The PDK used here is IHP SG13G2 with a modified .lib file: the timing, capacitance and power values were changed, while the .lef, .gds and wire RC files are unchanged. All results below are for the modified .lib, and differ from what the original PDK gives.

`src/rtl/regfile_alu_pipe_if.sv`:
```
// Operation/result bundle between the instruction driver and regfile_alu_pipe.
// master: instruction driver; slave: the datapath.
interface regfile_alu_pipe_if #(
  parameter int unsigned WIDTH = 32,
  parameter int unsigned AW    = 5
);
  logic             in_valid;
  logic [AW-1:0]    addr_a;
  logic [AW-1:0]    addr_b;
  logic [AW-1:0]    addr_d;
  logic [WIDTH-1:0] data_in;
  logic             asel;
  logic             bsel;
  logic [2:0]       opsel;
  logic             wen;
  logic             oen;
  logic             out_valid;
  logic [WIDTH-1:0] data_out;
  logic             over;

  modport master (
    output in_valid, addr_a, addr_b, addr_d, data_in, asel, bsel, opsel, wen, oen,
    input  out_valid, data_out, over
  );

  modport slave (
    input  in_valid, addr_a, addr_b, addr_d, data_in, asel, bsel, opsel, wen, oen,
    output out_valid, data_out, over
  );
endinterface

```
`src/rtl/regfile_alu_pipe.sv`:
```
// Two-stage register-file/ALU pipeline: S1 captures operands, S2 executes and writes back.
// A result bypass from S2 to the S1 operand muxes lets dependent operations issue every cycle.
// Optional feature: define REGFILE_ALU_SATURATE_EN to clamp overflowing ADD/SUB results.
module regfile_alu_pipe #(
  parameter int unsigned WIDTH = 32,
  parameter int unsigned NREG  = 32,
  parameter int unsigned AW    = $clog2(NREG)
) (
  input logic                clk,
  input logic                rst,
  regfile_alu_pipe_if.slave  bus_io
);

  localparam logic [2:0] OpAdd   = 3'b000;
  localparam logic [2:0] OpSub   = 3'b001;
  localparam logic [2:0] OpAnd   = 3'b010;
  localparam logic [2:0] OpOr    = 3'b011;
  localparam logic [2:0] OpXor   = 3'b100;
  localparam logic [2:0] OpPassA = 3'b101;
  localparam logic [2:0] OpSlt   = 3'b110;
  localparam logic [2:0] OpPassB = 3'b111;

  logic [WIDTH-1:0] rf_q [NREG];

  logic             s1_valid_q;
  logic [WIDTH-1:0] s1_a_q;
  logic [WIDTH-1:0] s1_b_q;
  logic [2:0]       s1_op_q;
  logic [AW-1:0]    s1_addr_d_q;
  logic             s1_wen_q;
  logic             s1_oen_q;

  logic             out_valid_q;
  logic [WIDTH-1:0] data_out_q;
  logic             over_q;

  logic [WIDTH-1:0] op_a_d;
  logic [WIDTH-1:0] op_b_d;
  logic             byp_a;
  logic             byp_b;

  logic [WIDTH-1:0] sum;
  logic [WIDTH-1:0] diff;
  logic             ovf_add;
  logic             ovf_sub;
  logic [WIDTH-1:0] alu_res;
  logic             alu_ovf;

  // ALU on the S1 registers; alu_res is also the write-back and bypass value.
  always_comb begin
    sum     = s1_a_q + s1_b_q;
    diff    = s1_a_q - s1_b_q;
    ovf_add = (s1_a_q[WIDTH-1] == s1_b_q[WIDTH-1]) && (sum[WIDTH-1] != s1_a_q[WIDTH-1]);
    ovf_sub = (s1_a_q[WIDTH-1] != s1_b_q[WIDTH-1]) && (diff[WIDTH-1] != s1_a_q[WIDTH-1]);
    alu_res = '0;
    alu_ovf = 1'b0;
    unique case (s1_op_q)
      OpAdd: begin
        alu_res = sum;
        alu_ovf = ovf_add;
      end
      OpSub: begin
        alu_res = diff;
        alu_ovf = ovf_sub;
      end
      OpAnd:   alu_res = s1_a_q & s1_b_q;
      OpOr:    alu_res = s1_a_q | s1_b_q;
      OpXor:   alu_res = s1_a_q ^ s1_b_q;
      OpPassA: alu_res = s1_a_q;
      OpSlt:   alu_res = {{(WIDTH-1){1'b0}}, ($signed(s1_a_q) < $signed(s1_b_q))};
      OpPassB: alu_res = s1_b_q;
      default: alu_res = '0;
    endcase
`ifdef REGFILE_ALU_SATURATE_EN
    // Overflow direction follows the sign of A for both ADD and SUB.
    if (alu_ovf) begin
      alu_res = s1_a_q[WIDTH-1] ? {1'b1, {(WIDTH-1){1'b0}}} : {1'b0, {(WIDTH-1){1'b1}}};
    end
`endif
  end

  // Operand select with bypass of the in-flight result over the stale rf entry.
  always_comb begin
    byp_a  = s1_valid_q && s1_wen_q && (s1_addr_d_q == bus_io.addr_a);
    byp_b  = s1_valid_q && s1_wen_q && (s1_addr_d_q == bus_io.addr_b);
    op_a_d = bus_io.data_in;
    op_b_d = bus_io.data_in;
    if (bus_io.asel) begin
      op_a_d = byp_a ? alu_res : rf_q[bus_io.addr_a];
    end
    if (bus_io.bsel) begin
      op_b_d = byp_b ? alu_res : rf_q[bus_io.addr_b];
    end
  end

  // S1: capture operands and control when an operation is presented.
  always_ff @(posedge clk) begin
    if (rst) begin
      s1_valid_q  <= 1'b0;
      s1_a_q      <= '0;
      s1_b_q      <= '0;
      s1_op_q     <= '0;
      s1_addr_d_q <= '0;
      s1_wen_q    <= 1'b0;
      s1_oen_q    <= 1'b0;
    end else begin
      s1_valid_q <= bus_io.in_valid;
      if (bus_io.in_valid) begin
        s1_a_q      <= op_a_d;
        s1_b_q      <= op_b_d;
        s1_op_q     <= bus_io.opsel;
        s1_addr_d_q <= bus_io.addr_d;
        s1_wen_q    <= bus_io.wen;
        s1_oen_q    <= bus_io.oen;
      end
    end
  end

  // S2: register the result; data_out/over hold across bubbles.
  always_ff @(posedge clk) begin
    if (rst) begin
      out_valid_q <= 1'b0;
      data_out_q  <= '0;
      over_q      <= 1'b0;
    end else begin
      out_valid_q <= s1_valid_q;
      if (s1_valid_q) begin
        data_out_q <= s1_oen_q ? alu_res : '0;
        over_q     <= s1_oen_q & alu_ovf;
      end
    end
  end

  // Register file write-back; reset wins, discarding an in-flight write.
  always_ff @(posedge clk) begin
    if (rst) begin
      for (int i = 0; i < int'(NREG); i++) begin
        rf_q[i] <= '0;
      end
    end else if (s1_valid_q && s1_wen_q) begin
      rf_q[s1_addr_d_q] <= alu_res;
    end
  end

  assign bus_io.out_valid = out_valid_q;
  assign bus_io.data_out  = data_out_q;
  assign bus_io.over      = over_q;

endmodule

```
`src/flat_wrapper.sv`:
```
// flat-port wrapper written by rule: the top's interface ports become plain ports
module regfile_alu_pipe_flat 
#(
  parameter int unsigned WIDTH = 32,
  parameter int unsigned NREG  = 32,
  parameter int unsigned AW    = $clog2(NREG)
)
  (clk, rst, bus_io_in_valid, bus_io_addr_a, bus_io_addr_b, bus_io_addr_d, bus_io_data_in, bus_io_asel, bus_io_bsel, bus_io_opsel, bus_io_wen, bus_io_oen, bus_io_out_valid, bus_io_data_out, bus_io_over);
  regfile_alu_pipe_if #(.WIDTH(WIDTH), .AW(AW)) bus_io_i ();
  input logic clk;
  input logic rst;
  input wire logic [$bits(bus_io_i.in_valid)-1:0] bus_io_in_valid;
  input wire logic [$bits(bus_io_i.addr_a)-1:0] bus_io_addr_a;
  input wire logic [$bits(bus_io_i.addr_b)-1:0] bus_io_addr_b;
  input wire logic [$bits(bus_io_i.addr_d)-1:0] bus_io_addr_d;
  input wire logic [$bits(bus_io_i.data_in)-1:0] bus_io_data_in;
  input wire logic [$bits(bus_io_i.asel)-1:0] bus_io_asel;
  input wire logic [$bits(bus_io_i.bsel)-1:0] bus_io_bsel;
  input wire logic [$bits(bus_io_i.opsel)-1:0] bus_io_opsel;
  input wire logic [$bits(bus_io_i.wen)-1:0] bus_io_wen;
  input wire logic [$bits(bus_io_i.oen)-1:0] bus_io_oen;
  output wire logic [$bits(bus_io_i.out_valid)-1:0] bus_io_out_valid;
  output wire logic [$bits(bus_io_i.data_out)-1:0] bus_io_data_out;
  output wire logic [$bits(bus_io_i.over)-1:0] bus_io_over;
  assign bus_io_i.in_valid = bus_io_in_valid;
  assign bus_io_i.addr_a = bus_io_addr_a;
  assign bus_io_i.addr_b = bus_io_addr_b;
  assign bus_io_i.addr_d = bus_io_addr_d;
  assign bus_io_i.data_in = bus_io_data_in;
  assign bus_io_i.asel = bus_io_asel;
  assign bus_io_i.bsel = bus_io_bsel;
  assign bus_io_i.opsel = bus_io_opsel;
  assign bus_io_i.wen = bus_io_wen;
  assign bus_io_i.oen = bus_io_oen;
  assign bus_io_out_valid = bus_io_i.out_valid;
  assign bus_io_data_out = bus_io_i.data_out;
  assign bus_io_over = bus_io_i.over;
  regfile_alu_pipe #(.WIDTH(WIDTH), .NREG(NREG), .AW(AW)) u_core (.clk(clk), .rst(rst), .bus_io(bus_io_i));
endmodule
```
`config.mk`:
```
export PLATFORM = ihp-sg13g2
export DESIGN_NAME = regfile_alu_pipe_flat
export DESIGN_NICKNAME = d
export VERILOG_FILES = /design/src/rtl/regfile_alu_pipe_if.sv /design/src/rtl/regfile_alu_pipe.sv /design/src/flat_wrapper.sv
export SDC_FILE = /design/constraint.sdc
export NUM_CORES = 2
export LEC_CHECK = 0
export BUFFER_PORTS_ARGS = -buffer_cell sg13g2_buf_4
export CORE_AREA = 18 18 441 759
export DETAILED_ROUTE_END_ITERATION = 8
export DIE_AREA = 0 0 459 777
export GPL_TIMING_DRIVEN = 0
export LIB_FILES = /design/modified/sg13g2_stdcell_typ_1p20V_25C.lib
export SKIP_LAST_GASP = 1
export SLEW_MARGIN = 30
export SYNTH_ARGS = -nofsm -noshare
export SYNTH_HDL_FRONTEND = slang
export SYNTH_SLANG_ARGS = --single-unit
```
`constraint.sdc`:
```
create_clock -name clk -period 6.3 [get_ports clk]
set_clock_uncertainty 0.05 [all_clocks]
set_input_delay 1.89 -clock clk [delete_from_list [all_inputs] [get_ports clk]]
set_output_delay 1.89 -clock clk [all_outputs]
set_load 0.01 [all_outputs]
```
`ihp-sg13g2_excerpts/config.mk`:
```
# Excerpt of ihp-sg13g2/config.mk
# A value set with ?= is a default, which the design's own settings replace.
export DONT_USE_CELLS += \
sg13g2_lgcp_1 \
sg13g2_sighold \
sg13g2_slgcp_1 \
sg13g2_dfrbp_2
export IO_PLACER_V ?= Metal2
export IO_PLACER_H ?= Metal3
export CORE_MARGIN ?= 17.5
export PLACE_DENSITY ?= 0.65
export MIN_ROUTING_LAYER    ?= Metal2
export MAX_ROUTING_LAYER    ?= Metal5
```
`ihp-sg13g2_excerpts/tech.lef`:
```
# Excerpt of ihp-sg13g2/lef/sg13g2_tech.lef
LAYER Metal1
  TYPE ROUTING ;
  DIRECTION HORIZONTAL ;
  PITCH 0.42 ;
  WIDTH 0.16 ;
END Metal1
LAYER Metal2
  TYPE ROUTING ;
  DIRECTION VERTICAL ;
  PITCH 0.48 ;
  WIDTH 0.20 ;
END Metal2
LAYER Metal3
  TYPE ROUTING ;
  DIRECTION HORIZONTAL ;
  PITCH 0.42 ;
  WIDTH 0.20 ;
END Metal3
LAYER Metal4
  TYPE ROUTING ;
  DIRECTION VERTICAL ;
  PITCH 0.48 ;
  WIDTH 0.20 ;
END Metal4
LAYER Metal5
  TYPE ROUTING ;
  DIRECTION HORIZONTAL ;
  PITCH 0.42 ;
  WIDTH 0.20 ;
END Metal5
# Excerpt of ihp-sg13g2/lef/sg13g2_stdcell.lef
SITE CoreSite
  CLASS CORE ;
  SIZE 0.48 BY 3.78 ;
END CoreSite
```
`ihp-sg13g2_excerpts/setRC.tcl`:
```
# Excerpt of ihp-sg13g2/setRC.tcl
# kohm/um and pF/um, for estimates until the routed wires are extracted.
set_layer_rc -layer Metal2 -resistance 2.53519E-03 -capacitance 1.69121E-04
set_layer_rc -layer Metal3 -resistance 1.54329E-03 -capacitance 1.82832E-04
set_layer_rc -layer Metal4 -resistance 6.31424E-04 -capacitance 1.66454E-04
set_layer_rc -layer Metal5 -resistance 6.84051E-04 -capacitance 8.57431E-05
set_wire_rc -signal -resistance 2.07259E-03 -capacitance 1.73072E-04
set_wire_rc -clock -resistance 2.48603E-03 -capacitance 1.44812E-04
```
`ihp-sg13g2_excerpts/modified/cells.lib`:
```
/* Modified .lib (not the original IHP SG13G2 values) */
/* An excerpt, not the whole library; the values are the modified ones that the flow read. Cells:
   for some kinds of gate, the type with the most total area after synthesis. Some cells of the
   worst setup path after synthesis are included. Some of that path's arcs have their delay table,
   with only the index points near the path's slews and loads. Of an arc's conditions, only those
   that set its delay on the path are kept. The other tables are samples, cut to their first index
   points. Everything else is left out. */
/* /design/modified/sg13g2_stdcell_typ_1p20V_25C.lib (modified) */
library (sg13g2_stdcell_typ_1p20V_25C) {
  delay_model : table_lookup;
  capacitive_load_unit (1,pf);
  leakage_power_unit : "1pW";
  time_unit : "1ns";
  voltage_unit : "1V";
  input_threshold_pct_fall : 50;
  input_threshold_pct_rise : 50;
  nom_voltage : 1.2;
  output_threshold_pct_fall : 50;
  output_threshold_pct_rise : 50;
  slew_lower_threshold_pct_fall : 20;
  slew_lower_threshold_pct_rise : 20;
  slew_upper_threshold_pct_fall : 80;
  slew_upper_threshold_pct_rise : 80;
  power_lut_template (POWER_7x7ds1) {
    variable_1 : input_transition_time;
    variable_2 : total_output_net_capacitance;
  }
  lu_table_template (TIMING_DELAY_7x7ds1) {
    variable_1 : input_net_transition;
    variable_2 : total_output_net_capacitance;
  }
  power_lut_template (passive_POWER_7x1ds1) {
    variable_1 : input_transition_time;
  }
  cell (sg13g2_a21oi_1) {
    area : 9.072;
    cell_leakage_power : 147.675;
    pin (Y) {
      direction : "output";
      function : "!((A1*A2)+B1)";
      max_capacitance : 0.3;
      timing () {
        related_pin : "A2";
        timing_sense : negative_unate;
        timing_type : combinational;
        cell_fall (TIMING_DELAY_7x7ds1) {
          index_1 ("0.0186, 0.0966, 0.174");
          index_2 ("0.001, 0.0234");
          values ( \
            "0.0677759, 0.214277", \
            "0.112414, 0.272154", \
            "0.141757, 0.322281" \
          );
        }
      }
    }
    pin (A1) {
      direction : "input";
      capacitance : 0.00319476;
      rise_capacitance : 0.00316508;
      fall_capacitance : 0.00322444;
    }
    pin (A2) {
      direction : "input";
      capacitance : 0.00323246;
      rise_capacitance : 0.00328157;
      fall_capacitance : 0.00318335;
    }
    pin (B1) {
      direction : "input";
      capacitance : 0.00305099;
      rise_capacitance : 0.00312573;
      fall_capacitance : 0.00297626;
    }
  }
  cell (sg13g2_and2_1) {
    area : 9.072;
    cell_leakage_power : 185.774;
    pin (X) {
      direction : "output";
      function : "(A*B)";
      max_capacitance : 0.3;
      timing () {
        related_pin : "A";
        timing_sense : positive_unate;
        timing_type : combinational;
        cell_rise (TIMING_DELAY_7x7ds1) {
          index_1 ("0.0186, 0.0966");
          index_2 ("0.001, 0.0234, 0.039");
          values ( \
            "0.0696124, 0.141836, 0.187724", \
            "0.103412, 0.176657, 0.222466" \
          );
        }
      }
    }
    pin (A) {
      direction : "input";
      capacitance : 0.00241543;
      rise_capacitance : 0.00241715;
      fall_capacitance : 0.0024137;
    }
    pin (B) {
      direction : "input";
      capacitance : 0.00240931;
      rise_capacitance : 0.00246002;
      fall_capacitance : 0.0023586;
    }
  }
  cell (sg13g2_buf_1) {
    area : 7.2576;
    cell_leakage_power : 222.84;
    pin (X) {
      direction : "output";
      function : "A";
      max_capacitance : 0.3;
      timing () {
        related_pin : "A";
        timing_sense : positive_unate;
        timing_type : combinational;
        cell_rise (TIMING_DELAY_7x7ds1) {
          index_1 ("0.0186, 0.0966, 0.174, 0.3294, 0.6408");
          index_2 ("0.001, 0.0234, 0.039, 0.0648, 0.108, 0.18");
          values ( \
            "0.0631201, 0.14645, 0.201792, 0.29314, 0.445731, 0.700047", \
            "0.105377, 0.18952, 0.244951, 0.336156, 0.48898, 0.743174", \
            "0.131811, 0.216889, 0.272216, 0.363574, 0.516194, 0.770772", \
            "0.168793, 0.257434, 0.312656, 0.403602, 0.556043, 0.810374", \
            "0.218511, 0.31624, 0.370989, 0.461819, 0.613693, 0.867862" \
          );
        }
      }
    }
    pin (A) {
      direction : "input";
      capacitance : 0.00303294;
      rise_capacitance : 0.00307226;
      fall_capacitance : 0.00299363;
    }
  }
  cell (sg13g2_dfrbpq_1) {
    area : 48.9888;
    cell_leakage_power : 842.351;
    pin (Q) {
      direction : "output";
      function : "IQ";
      max_capacitance : 0.3;
      timing () {
        related_pin : "CLK";
        timing_sense : non_unate;
        timing_type : rising_edge;
        cell_rise (TIMING_DELAY_7x7ds1) {
          index_1 ("0.0186, 0.0966, 0.174");
          index_2 ("0.001, 0.0234, 0.039");
          values ( \
            "0.161001, 0.228203, 0.272818", \
            "0.199699, 0.267493, 0.312228", \
            "0.226139, 0.293807, 0.338531" \
          );
        }
      }
    }
    pin (CLK) {
      direction : "input";
      capacitance : 0.00279738;
      rise_capacitance : 0.00299904;
      fall_capacitance : 0.0025621;
      internal_power () {
        rise_power (passive_POWER_7x1ds1) {
          index_1 ("0.0186, 0.0966, 0.174");
          values ( \
            "0.00994212, 0.00959445, 0.00961821" \
          );
        }
      }
    }
    pin (D) {
      direction : "input";
      capacitance : 0.00143382;
      rise_capacitance : 0.00142363;
      fall_capacitance : 0.00144402;
    }
    pin (RESET_B) {
      direction : "input";
      capacitance : 0.00513753;
      rise_capacitance : 0.00514756;
      fall_capacitance : 0.00512916;
    }
    ff (IQ,IQN) {
      clear : "RESET_B'";
      clocked_on : "CLK";
      next_state : "D";
    }
  }
  cell (sg13g2_inv_1) {
    area : 5.4432;
    cell_leakage_power : 66.1534;
    pin (Y) {
      direction : "output";
      function : "!(A)";
      max_capacitance : 0.3;
      timing () {
        related_pin : "A";
        timing_sense : negative_unate;
        timing_type : combinational;
        cell_rise (TIMING_DELAY_7x7ds1) {
          index_1 ("0.0186, 0.0966");
          index_2 ("0.001, 0.0234");
          values ( \
            "0.0261172, 0.107819", \
            "0.0505884, 0.161771" \
          );
        }
      }
    }
    pin (A) {
      direction : "input";
      capacitance : 0.00361299;
      rise_capacitance : 0.00367819;
      fall_capacitance : 0.00354779;
    }
  }
  cell (sg13g2_mux4_1) {
    area : 38.1024;
    cell_leakage_power : 516.122;
    pin (X) {
      direction : "output";
      function : "(A0*(!S0*!S1))+(A1*(S0*!S1))+(A2*(!S0*S1))+(A3*(S0*S1))";
      max_capacitance : 0.3;
      timing () {
        related_pin : "A1";
        timing_sense : positive_unate;
        timing_type : combinational;
        cell_fall (TIMING_DELAY_7x7ds1) {
          index_1 ("0.0186, 0.0966");
          index_2 ("0.001, 0.0234");
          values ( \
            "0.249147, 0.371636", \
            "0.296197, 0.418789" \
          );
        }
      }
      timing () {
        related_pin : "S0";
        timing_sense : negative_unate;
        timing_type : combinational;
        when : "(A2 * !A3 * S1)";
        cell_fall (TIMING_DELAY_7x7ds1) {
          index_1 ("0.174, 0.3294, 0.6408");
          index_2 ("0.001, 0.0234");
          values ( \
            "0.399915, 0.524216", \
            "0.457146, 0.581153", \
            "0.542648, 0.667068" \
          );
        }
      }
      internal_power () {
        related_pin : "S1";
        rise_power (POWER_7x7ds1) {
          index_1 ("0.0186, 0.0966");
          index_2 ("0.001, 0.0234, 0.039");
          values ( \
            "0.00453625, 0.00471876, 0.00474664", \
            "0.00471522, 0.00493628, 0.0049508" \
          );
        }
      }
    }
    pin (A0) {
      direction : "input";
      capacitance : 0.00258763;
      rise_capacitance : 0.00262807;
      fall_capacitance : 0.0025472;
    }
    pin (A1) {
      direction : "input";
      capacitance : 0.00256656;
      rise_capacitance : 0.00260451;
      fall_capacitance : 0.00252861;
    }
    pin (A2) {
      direction : "input";
      capacitance : 0.00258638;
      rise_capacitance : 0.0026252;
      fall_capacitance : 0.00254755;
    }
    pin (A3) {
      direction : "input";
      capacitance : 0.00264381;
      rise_capacitance : 0.00268155;
      fall_capacitance : 0.00260606;
    }
    pin (S0) {
      direction : "input";
      capacitance : 0.00767137;
      rise_capacitance : 0.00914251;
      fall_capacitance : 0.00620022;
    }
    pin (S1) {
      direction : "input";
      capacitance : 0.00466679;
      rise_capacitance : 0.00471817;
      fall_capacitance : 0.0046154;
    }
  }
  cell (sg13g2_nand3_1) {
    area : 9.072;
    cell_leakage_power : 163.907;
    pin (Y) {
      direction : "output";
      function : "!(A*B*C)";
      max_capacitance : 0.3;
      timing () {
        related_pin : "A";
        timing_sense : negative_unate;
        timing_type : combinational;
        cell_rise (TIMING_DELAY_7x7ds1) {
          index_1 ("0.0186, 0.0966, 0.174");
          index_2 ("0.001, 0.0234, 0.039");
          values ( \
            "0.0471382, 0.164472, 0.244032", \
            "0.0907013, 0.243557, 0.325674", \
            "0.112318, 0.306402, 0.397983" \
          );
        }
      }
    }
    pin (A) {
      direction : "input";
      capacitance : 0.00299496;
      rise_capacitance : 0.00303237;
      fall_capacitance : 0.00295755;
    }
    pin (B) {
      direction : "input";
      capacitance : 0.00312987;
      rise_capacitance : 0.00323951;
      fall_capacitance : 0.00302023;
    }
    pin (C) {
      direction : "input";
      capacitance : 0.00309834;
      rise_capacitance : 0.00322426;
      fall_capacitance : 0.00297241;
    }
  }
  cell (sg13g2_nor2b_1) {
    area : 9.072;
    cell_leakage_power : 130.258;
    pin (Y) {
      direction : "output";
      function : "!(A+!B_N)";
      max_capacitance : 0.3;
      timing () {
        related_pin : "B_N";
        timing_sense : positive_unate;
        timing_type : combinational;
        cell_fall (TIMING_DELAY_7x7ds1) {
          index_1 ("0.0186, 0.0966");
          index_2 ("0.001, 0.0234, 0.039");
          values ( \
            "0.0583394, 0.11179, 0.146436", \
            "0.0914006, 0.14602, 0.180743" \
          );
        }
      }
    }
    pin (A) {
      direction : "input";
      capacitance : 0.00315736;
      rise_capacitance : 0.00323717;
      fall_capacitance : 0.00307755;
    }
    pin (B_N) {
      direction : "input";
      capacitance : 0.0024472;
      rise_capacitance : 0.00247982;
      fall_capacitance : 0.0024146;
    }
  }
  cell (sg13g2_o21ai_1) {
    area : 9.072;
    cell_leakage_power : 126.64;
    pin (Y) {
      direction : "output";
      function : "!((A1+A2)*B1)";
      max_capacitance : 0.3;
      timing () {
        related_pin : "A2";
        timing_sense : negative_unate;
        timing_type : combinational;
        cell_rise (TIMING_DELAY_7x7ds1) {
          index_1 ("0.0186, 0.0966");
          index_2 ("0.001, 0.0234");
          values ( \
            "0.0812925, 0.300746", \
            "0.122177, 0.350269" \
          );
        }
      }
      internal_power () {
        related_pin : "B1";
        rise_power (POWER_7x7ds1) {
          index_1 ("0.0186, 0.0966, 0.174");
          index_2 ("0.001, 0.0234");
          values ( \
            "0.00110473, 0.00143974", \
            "0.00100468, 0.00128577", \
            "0.00110141, 0.00119141" \
          );
        }
      }
    }
    pin (A1) {
      direction : "input";
      capacitance : 0.00343898;
      rise_capacitance : 0.00353346;
      fall_capacitance : 0.0033445;
    }
    pin (A2) {
      direction : "input";
      capacitance : 0.00340741;
      rise_capacitance : 0.00359809;
      fall_capacitance : 0.00321673;
    }
    pin (B1) {
      direction : "input";
      capacitance : 0.00327382;
      rise_capacitance : 0.00336561;
      fall_capacitance : 0.00318203;
    }
  }
  cell (sg13g2_or2_1) {
    area : 9.072;
    cell_leakage_power : 162.002;
    pin (X) {
      direction : "output";
      function : "(A+B)";
      max_capacitance : 0.3;
      timing () {
        related_pin : "A";
        timing_sense : positive_unate;
        timing_type : combinational;
        cell_rise (TIMING_DELAY_7x7ds1) {
          index_1 ("0.0186, 0.0966");
          index_2 ("0.001, 0.0234, 0.039");
          values ( \
            "0.0946961, 0.205533, 0.2785", \
            "0.157131, 0.268847, 0.341904" \
          );
        }
      }
    }
    pin (A) {
      direction : "input";
      capacitance : 0.00298719;
      rise_capacitance : 0.00297575;
      fall_capacitance : 0.00299861;
    }
    pin (B) {
      direction : "input";
      capacitance : 0.00277952;
      rise_capacitance : 0.00284224;
      fall_capacitance : 0.00271678;
    }
  }
  cell (sg13g2_tiehi) {
    area : 7.2576;
    cell_leakage_power : 111.487;
    pin (L_HI) {
      direction : "output";
      function : "1";
    }
  }
  cell (sg13g2_xor2_1) {
    area : 14.5152;
    cell_leakage_power : 262.44;
    pin (X) {
      direction : "output";
      function : "(A^B)";
      max_capacitance : 0.3;
      timing () {
        related_pin : "A";
        timing_sense : non_unate;
        timing_type : combinational;
        cell_rise (TIMING_DELAY_7x7ds1) {
          index_1 ("0.0186, 0.0966, 0.174");
          index_2 ("0.001, 0.0234");
          values ( \
            "0.0775186, 0.25168", \
            "0.115288, 0.295372", \
            "0.138402, 0.332152" \
          );
        }
      }
    }
    pin (A) {
      direction : "input";
      capacitance : 0.00792847;
      rise_capacitance : 0.00802284;
      fall_capacitance : 0.00783409;
    }
    pin (B) {
      direction : "input";
      capacitance : 0.00708714;
      rise_capacitance : 0.00719914;
      fall_capacitance : 0.00697514;
    }
  }
}
```
(results with the modified .lib)
# The excerpt's cells in the synthesized netlist
# synth_cells_by_type
cell_type,n,area_um2
dfrbpq_1,1133,55504.3
mux4_1,639,24347.4
o21ai_1,1199,10877.3
nand3_1,915,8300.9
buf_1,672,4877.1
a21oi_1,206,1868.8
nor2b_1,188,1705.5
and2_1,59,535.2
inv_1,70,381.0
or2_1,42,381.0
xor2_1,13,188.7
tiehi,1,7.3
types not in the excerpt (28),1348,15150.0
total,6485,124124.7

# Cell delays on the worst setup path before layout
# Ideal clock, no wire load.
# synth_launch
path_type,input to register
port_arrival_ns,1.8900
# synth_path_arcs
cell_type,arc,edges,input_slew_ns,load_cap_pF,arc_delay_ns,t_out_ns
buf_1,A to X,rise to rise,0.0000,0.0226,0.1331,2.0231
buf_1,A to X,rise to rise,0.1272,0.0732,0.3768,2.3998
buf_1,A to X,rise to rise,0.3872,0.0854,0.4869,2.8867
buf_1,A to X,rise to rise,0.4504,0.0854,0.4987,3.3854
buf_1,A to X,rise to rise,0.4507,0.0914,0.5201,3.9054
mux4_1,S0 to X,rise to fall,0.4817,0.0025,0.5074,4.4129
mux4_1,A1 to X,fall to fall,0.0728,0.0032,0.2940,4.7069
o21ai_1,A2 to Y,fall to rise,0.0684,0.0033,0.1303,4.8372
a21oi_1,A2 to Y,rise to fall,0.1126,0.0024,0.1288,4.9660
nor2b_1,B_N to Y,fall to fall,0.0852,0.0014,0.0877,5.0537
# synth_capture
t_arrival_ns,5.0537
t_required_ns,6.1266
setup_slack_ns,1.0729

(results with the modified .lib)
==> run summary <==
The dominant synthesized flop cell is dfrbpq_1. Max-fanout violation count: 0. Once the floorplan was initialized, standard cells occupied 39.9% of the core. Using the TritonRoute via totals, the vias-per-cell ratio works out to 8.29. The worst setup path is captured at a register. Detailed placement ended at an HPWL of 490 mm. The maximum clock rate is 150 MHz, and the first-pass GRT wire length is 719 mm.

The tools report the smallest setup slack after layout as -366 ps. At the worst endpoint, the required time is 6690 ps. The fraction of post-synthesis cell area in the top cell type by area is 44.7%, and the cell leakage power is 20600 nW. Measured along the x axis, the die boundary spans 459 um. The net total in the final layout is 8683, and the number of distinct library cells after synthesis is 40. The max-slew violation count came out at 0.

The first detailed-routing pass took 9 iterations. The total setup violations reported at the end of the flow was 149; the post-synthesis sequential element count was 1133. Compared with the post-synthesis result, the final layout area differs by 19.9%.

Post-CTS clock slew at the launch and capture registers of the worst setup and hold paths: 40 ps. Summed over all layers, the routed wires come to 570 mm. Synthesis handed over a netlist of 6485 instances. Of the available clock period, the critical path in the final layout requires 106%.

Detailed routing inserted a total of 71600 vias. The max-capacitance violation count came out at 0. Counting the fill cells in the layout gives 17500.

The relative contribution of the clock network to total power is 38.2%, and the transition time at the pin with the least slew margin is 1740 ps. The logs give 0 for the hold violation count in the final report and 0.311 sq mm for the core area. For the number of buffers on the longest clock path, the log shows 4. The worst setup path is of the in -> reg kind.

The checks that failed: setup timing. After clock tree synthesis, the flow added hold-fix buffers numbering 0. The tools report the number of antenna violations at the first check in global routing as 7. The commonest cells after synthesis are o21ai_1 (1199), dfrbpq_1 (1133), nand3_1 (915).

The cell depth of the worst min-delay path was 2; the leftover overflow at the end of global routing was 0. For this block, the initial DRC count from the detailed router was 10800. The logs give 0.00697 V for the maximum ir drop on the vdd rail and 0 for the count of unresolved DRC violations after routing.

The clock reaches the later pin of the worst-skew pair after 600 ps. The arrival time of data at the critical path endpoint was 7060 ps; the length in cells of the worst reg-to-reg path was 15. Cells with a size suffix above 1 make up 7.12% of the layout. In this run, CTS created clock tree buffers numbering 183.

The run gives 0 as the well-tap cell count. For the die outline area, the log shows 0.357 sq mm. The tools report the sequential fraction of design power as 49.2%. The sequential fraction of the synthesis area was 44.7%. Summed over all instances, the cell type with the most area after synthesis is dfrbpq_1. The most common cell in the synthesized netlist is o21ai_1.

Buffers placed on the I/O ports in this run total 78. The net switching share of the total power was 24.7%. The finished layout holds 8644 standard cells, fillers aside. Once layout is complete, the utilization of the core stands at 47.8%. The tools report the final total power as 17.9 mW.

Routability congestion estimate: 0.750. The die is 777 um tall. In this run the remaining antenna-violating nets after routing total 0. The tree is rooted in a buf_16. The cell area power density works out to 120 mW/mm^2. In this run the worst hold path is classified as reg -> reg. The sink count of the clock tree was 1133; the total routing usage reported by global routing was 19.9%.

In this run, placement finished with an instance count of 8410. TritonCTS built the clock tree. Per-instance average area after synthesis: 19.1 sq um.

The smallest hold slack is 327 ps. The run gives 9 as the pin count of the biggest net entering global routing. For this design the total switching power over the nets is 4.42 mW. After synthesis, the cell types taking the most area are dfrbpq_1 (45%), mux4_1 (20%), o21ai_1 (8.8%). The part of the total power dissipated in combinational logic was 12.7%; the number of global-route vias before repair was 61600.

The logs give 30.8% for the max-slew headroom at the worst pin and 0.124 sq mm for the summed instance area of the synthesized netlist. The flow ran to the end, but the final reports show violations. After detailed routing, the average wire length per cell comes to 65.9 um. The total internal power is 13.5 mW.

The worst path needs 6670 ps of the cycle, external delays included. The number of top-level pins is 91, and the number of synthesis warnings is 1. The worst setup path is launched from an input port. The H-tree was split into 5 levels. Setup repair after global routing could not meet its margin everywhere. The floorplan has 195 rows. The worst-path maximum fanout is 8.
-- final timing paths --
| path | startpoint | end | slack (ps) |
|---|---|---|---|
| setup reg to reg | u_core.s1_op_q[2]$_SDFFE_PP0P_ | u_core.s1_a_q[21]$_SDFFE_PP0P_ | -340 |
| setup / recovery | bus_io_addr_b[4] | u_core.s1_b_q[12]$_SDFFE_PP0P_ | -370 |
| hold / removal | u_core.bus_io.data_out[31]$_SDFFE_PP0P_ | u_core.bus_io.data_out[31]$_SDFFE_PP0P_ | 330 |
| hold reg to reg | u_core.bus_io.data_out[31]$_SDFFE_PP0P_ | u_core.bus_io.data_out[31]$_SDFFE_PP0P_ | 330 |
-- logic make-up (layout without fill, tap and decap cells) --
logic type | count (synthesis) | after routing | synth area share, %
flip-flops | 1133 | 1133 | 44.7
buffers and inverters | 940 | 1966 | 6.32
XOR/XNOR | 25 | 25 | 0.292
multiplexers | 858 | 858 | 22.8
AND/OR/NAND/NOR | 1948 | 1948 | 13.8
other | 1 | 1134 | 0.00585
AO/OA/AOI/OAI | 1580 | 1580 | 12.1
-- power by group through the flow --
stage / Combinational [mW] / Clock (mW) / Sequential (mW)
6_report: 2.27 / 6.83 / 8.80
5_1_grt: 2.28 / 6.95 / 8.80
4_1_cts: 2.10 / 6.69 / 8.80
3_5_place_dp: 2.08 / 0 / 8.89
3_3_place_gp: 1.85 / 0 / 8.89
2_1_floorplan: 1.11 / 0 / 8.89
-- per-stage QoR --
| stage | worst slack (ps) | cell area [sq um] | TNS, ps |
|---|---|---|---|
| final | -366 | 149000 | -19070 |
| after global routing | -80.7 | 149000 | -1310 |
| after CTS | -165 | 148000 | -165 |
| after detailed placement | -3410 | 139000 | -159900 |
| after global placement | -1960 | 133000 | -44340 |
| after floorplan | 1070 | 132000 | 0 |
-- metal layers --
layer   global-route usage [%]  share of wire (%)  wire length (um)
Metal3                    19.5                 28            160000
Metal5                  0.0114               0.47              2660
Metal2                    43.2                 39            223000
Metal4                    21.3                 32            184000
-- flip-flops by register name, indices dropped and copies added (netlist names) --
register / cells
u_core.bus_io.data_out: 32
u_core.bus_io.out_valid: 1
u_core.bus_io.over: 1
u_core.rf_q: 1024
u_core.s1_a_q: 32
u_core.s1_addr_d_q: 5
u_core.s1_b_q: 32
u_core.s1_oen_q: 1
u_core.s1_op_q: 3
u_core.s1_valid_q: 1
u_core.s1_wen_q: 1
-- worst max-delay path, cell delays in order --
cell	delay, ps
buf_1	320
buf_1	480
buf_1	680
buf_1	400
buf_1	720
buf_1	720
buf_2	510
nand2b_1	240
o21ai_1	260
a22oi_1	220
o21ai_1	430
nor2_1	140
-- layout make-up --
cell class,instances,area [sq um],area share (%)
timing repair buffer,830,7120,4.79
inverter,72,399,0.268
buffer,862,7530,5.06
tie,1133,8220,5.53
antenna,1,5.44,0.00366
clock buffer,201,9120,6.13
multi-input combinational,4411,60900,40.9
clock inverter,1,7.26,0.00488
sequential,1133,55500,37.3
-- cell usage in the layout, fill, tap and decap left out, types with 4 or more instances in the layout --
| master | Yosys | routed |
|---|---|---|
| tiehi | 1 | 1133 |
| dfrbpq_1 | 1133 | 1128 |
| nor2_1 | 205 | 203 |
| xor2_1 | 13 | 13 |
| nor2b_1 | 188 | 188 |
| nand2b_1 | 74 | 71 |
| xnor2_1 | 12 | 12 |
| a21oi_2 | 6 | 12 |
| a221oi_1 | 67 | 67 |
| nor4_1 | 21 | 19 |
| a21oi_1 | 206 | 200 |
| inv_2 | 2 | 5 |
| and2_1 | 59 | 59 |
| nand3b_1 | 8 | 8 |
| o21ai_1 | 1199 | 1199 |
| or3_1 | 9 | 9 |
| buf_1 | 672 | 1271 |
| and4_1 | 4 | 4 |
| inv_1 | 70 | 68 |
| nor3_1 | 79 | 78 |
| buf_8 | 11 | 19 |
| buf_16 | 1 | 205 |
| or2_1 | 42 | 42 |
| nand2_2 | 5 | 6 |
| a22oi_1 | 55 | 55 |
| dlygate4sd2_1 | 48 | 48 |
| nand2b_2 | 2 | 5 |
| and3_1 | 14 | 14 |
| nand3_1 | 915 | 915 |
| mux4_1 | 639 | 639 |
| a21o_1 | 47 | 45 |
| buf_2 | 74 | 179 |
| nand4_1 | 28 | 28 |
| mux2_1 | 219 | 219 |
| buf_4 | 61 | 170 |
| nand2_1 | 285 | 284 |
| or4_1 | 8 | 8 |
| dfrbpq_2 | 0 | 5 |
-- timing repair --
item	CTS	global route
setup buffers	22	15
setup endpoints to repair	327	164
gates resized for setup	153	68
pin swaps	19	18
No activity file was read; power rests on OpenSTA's default activity.
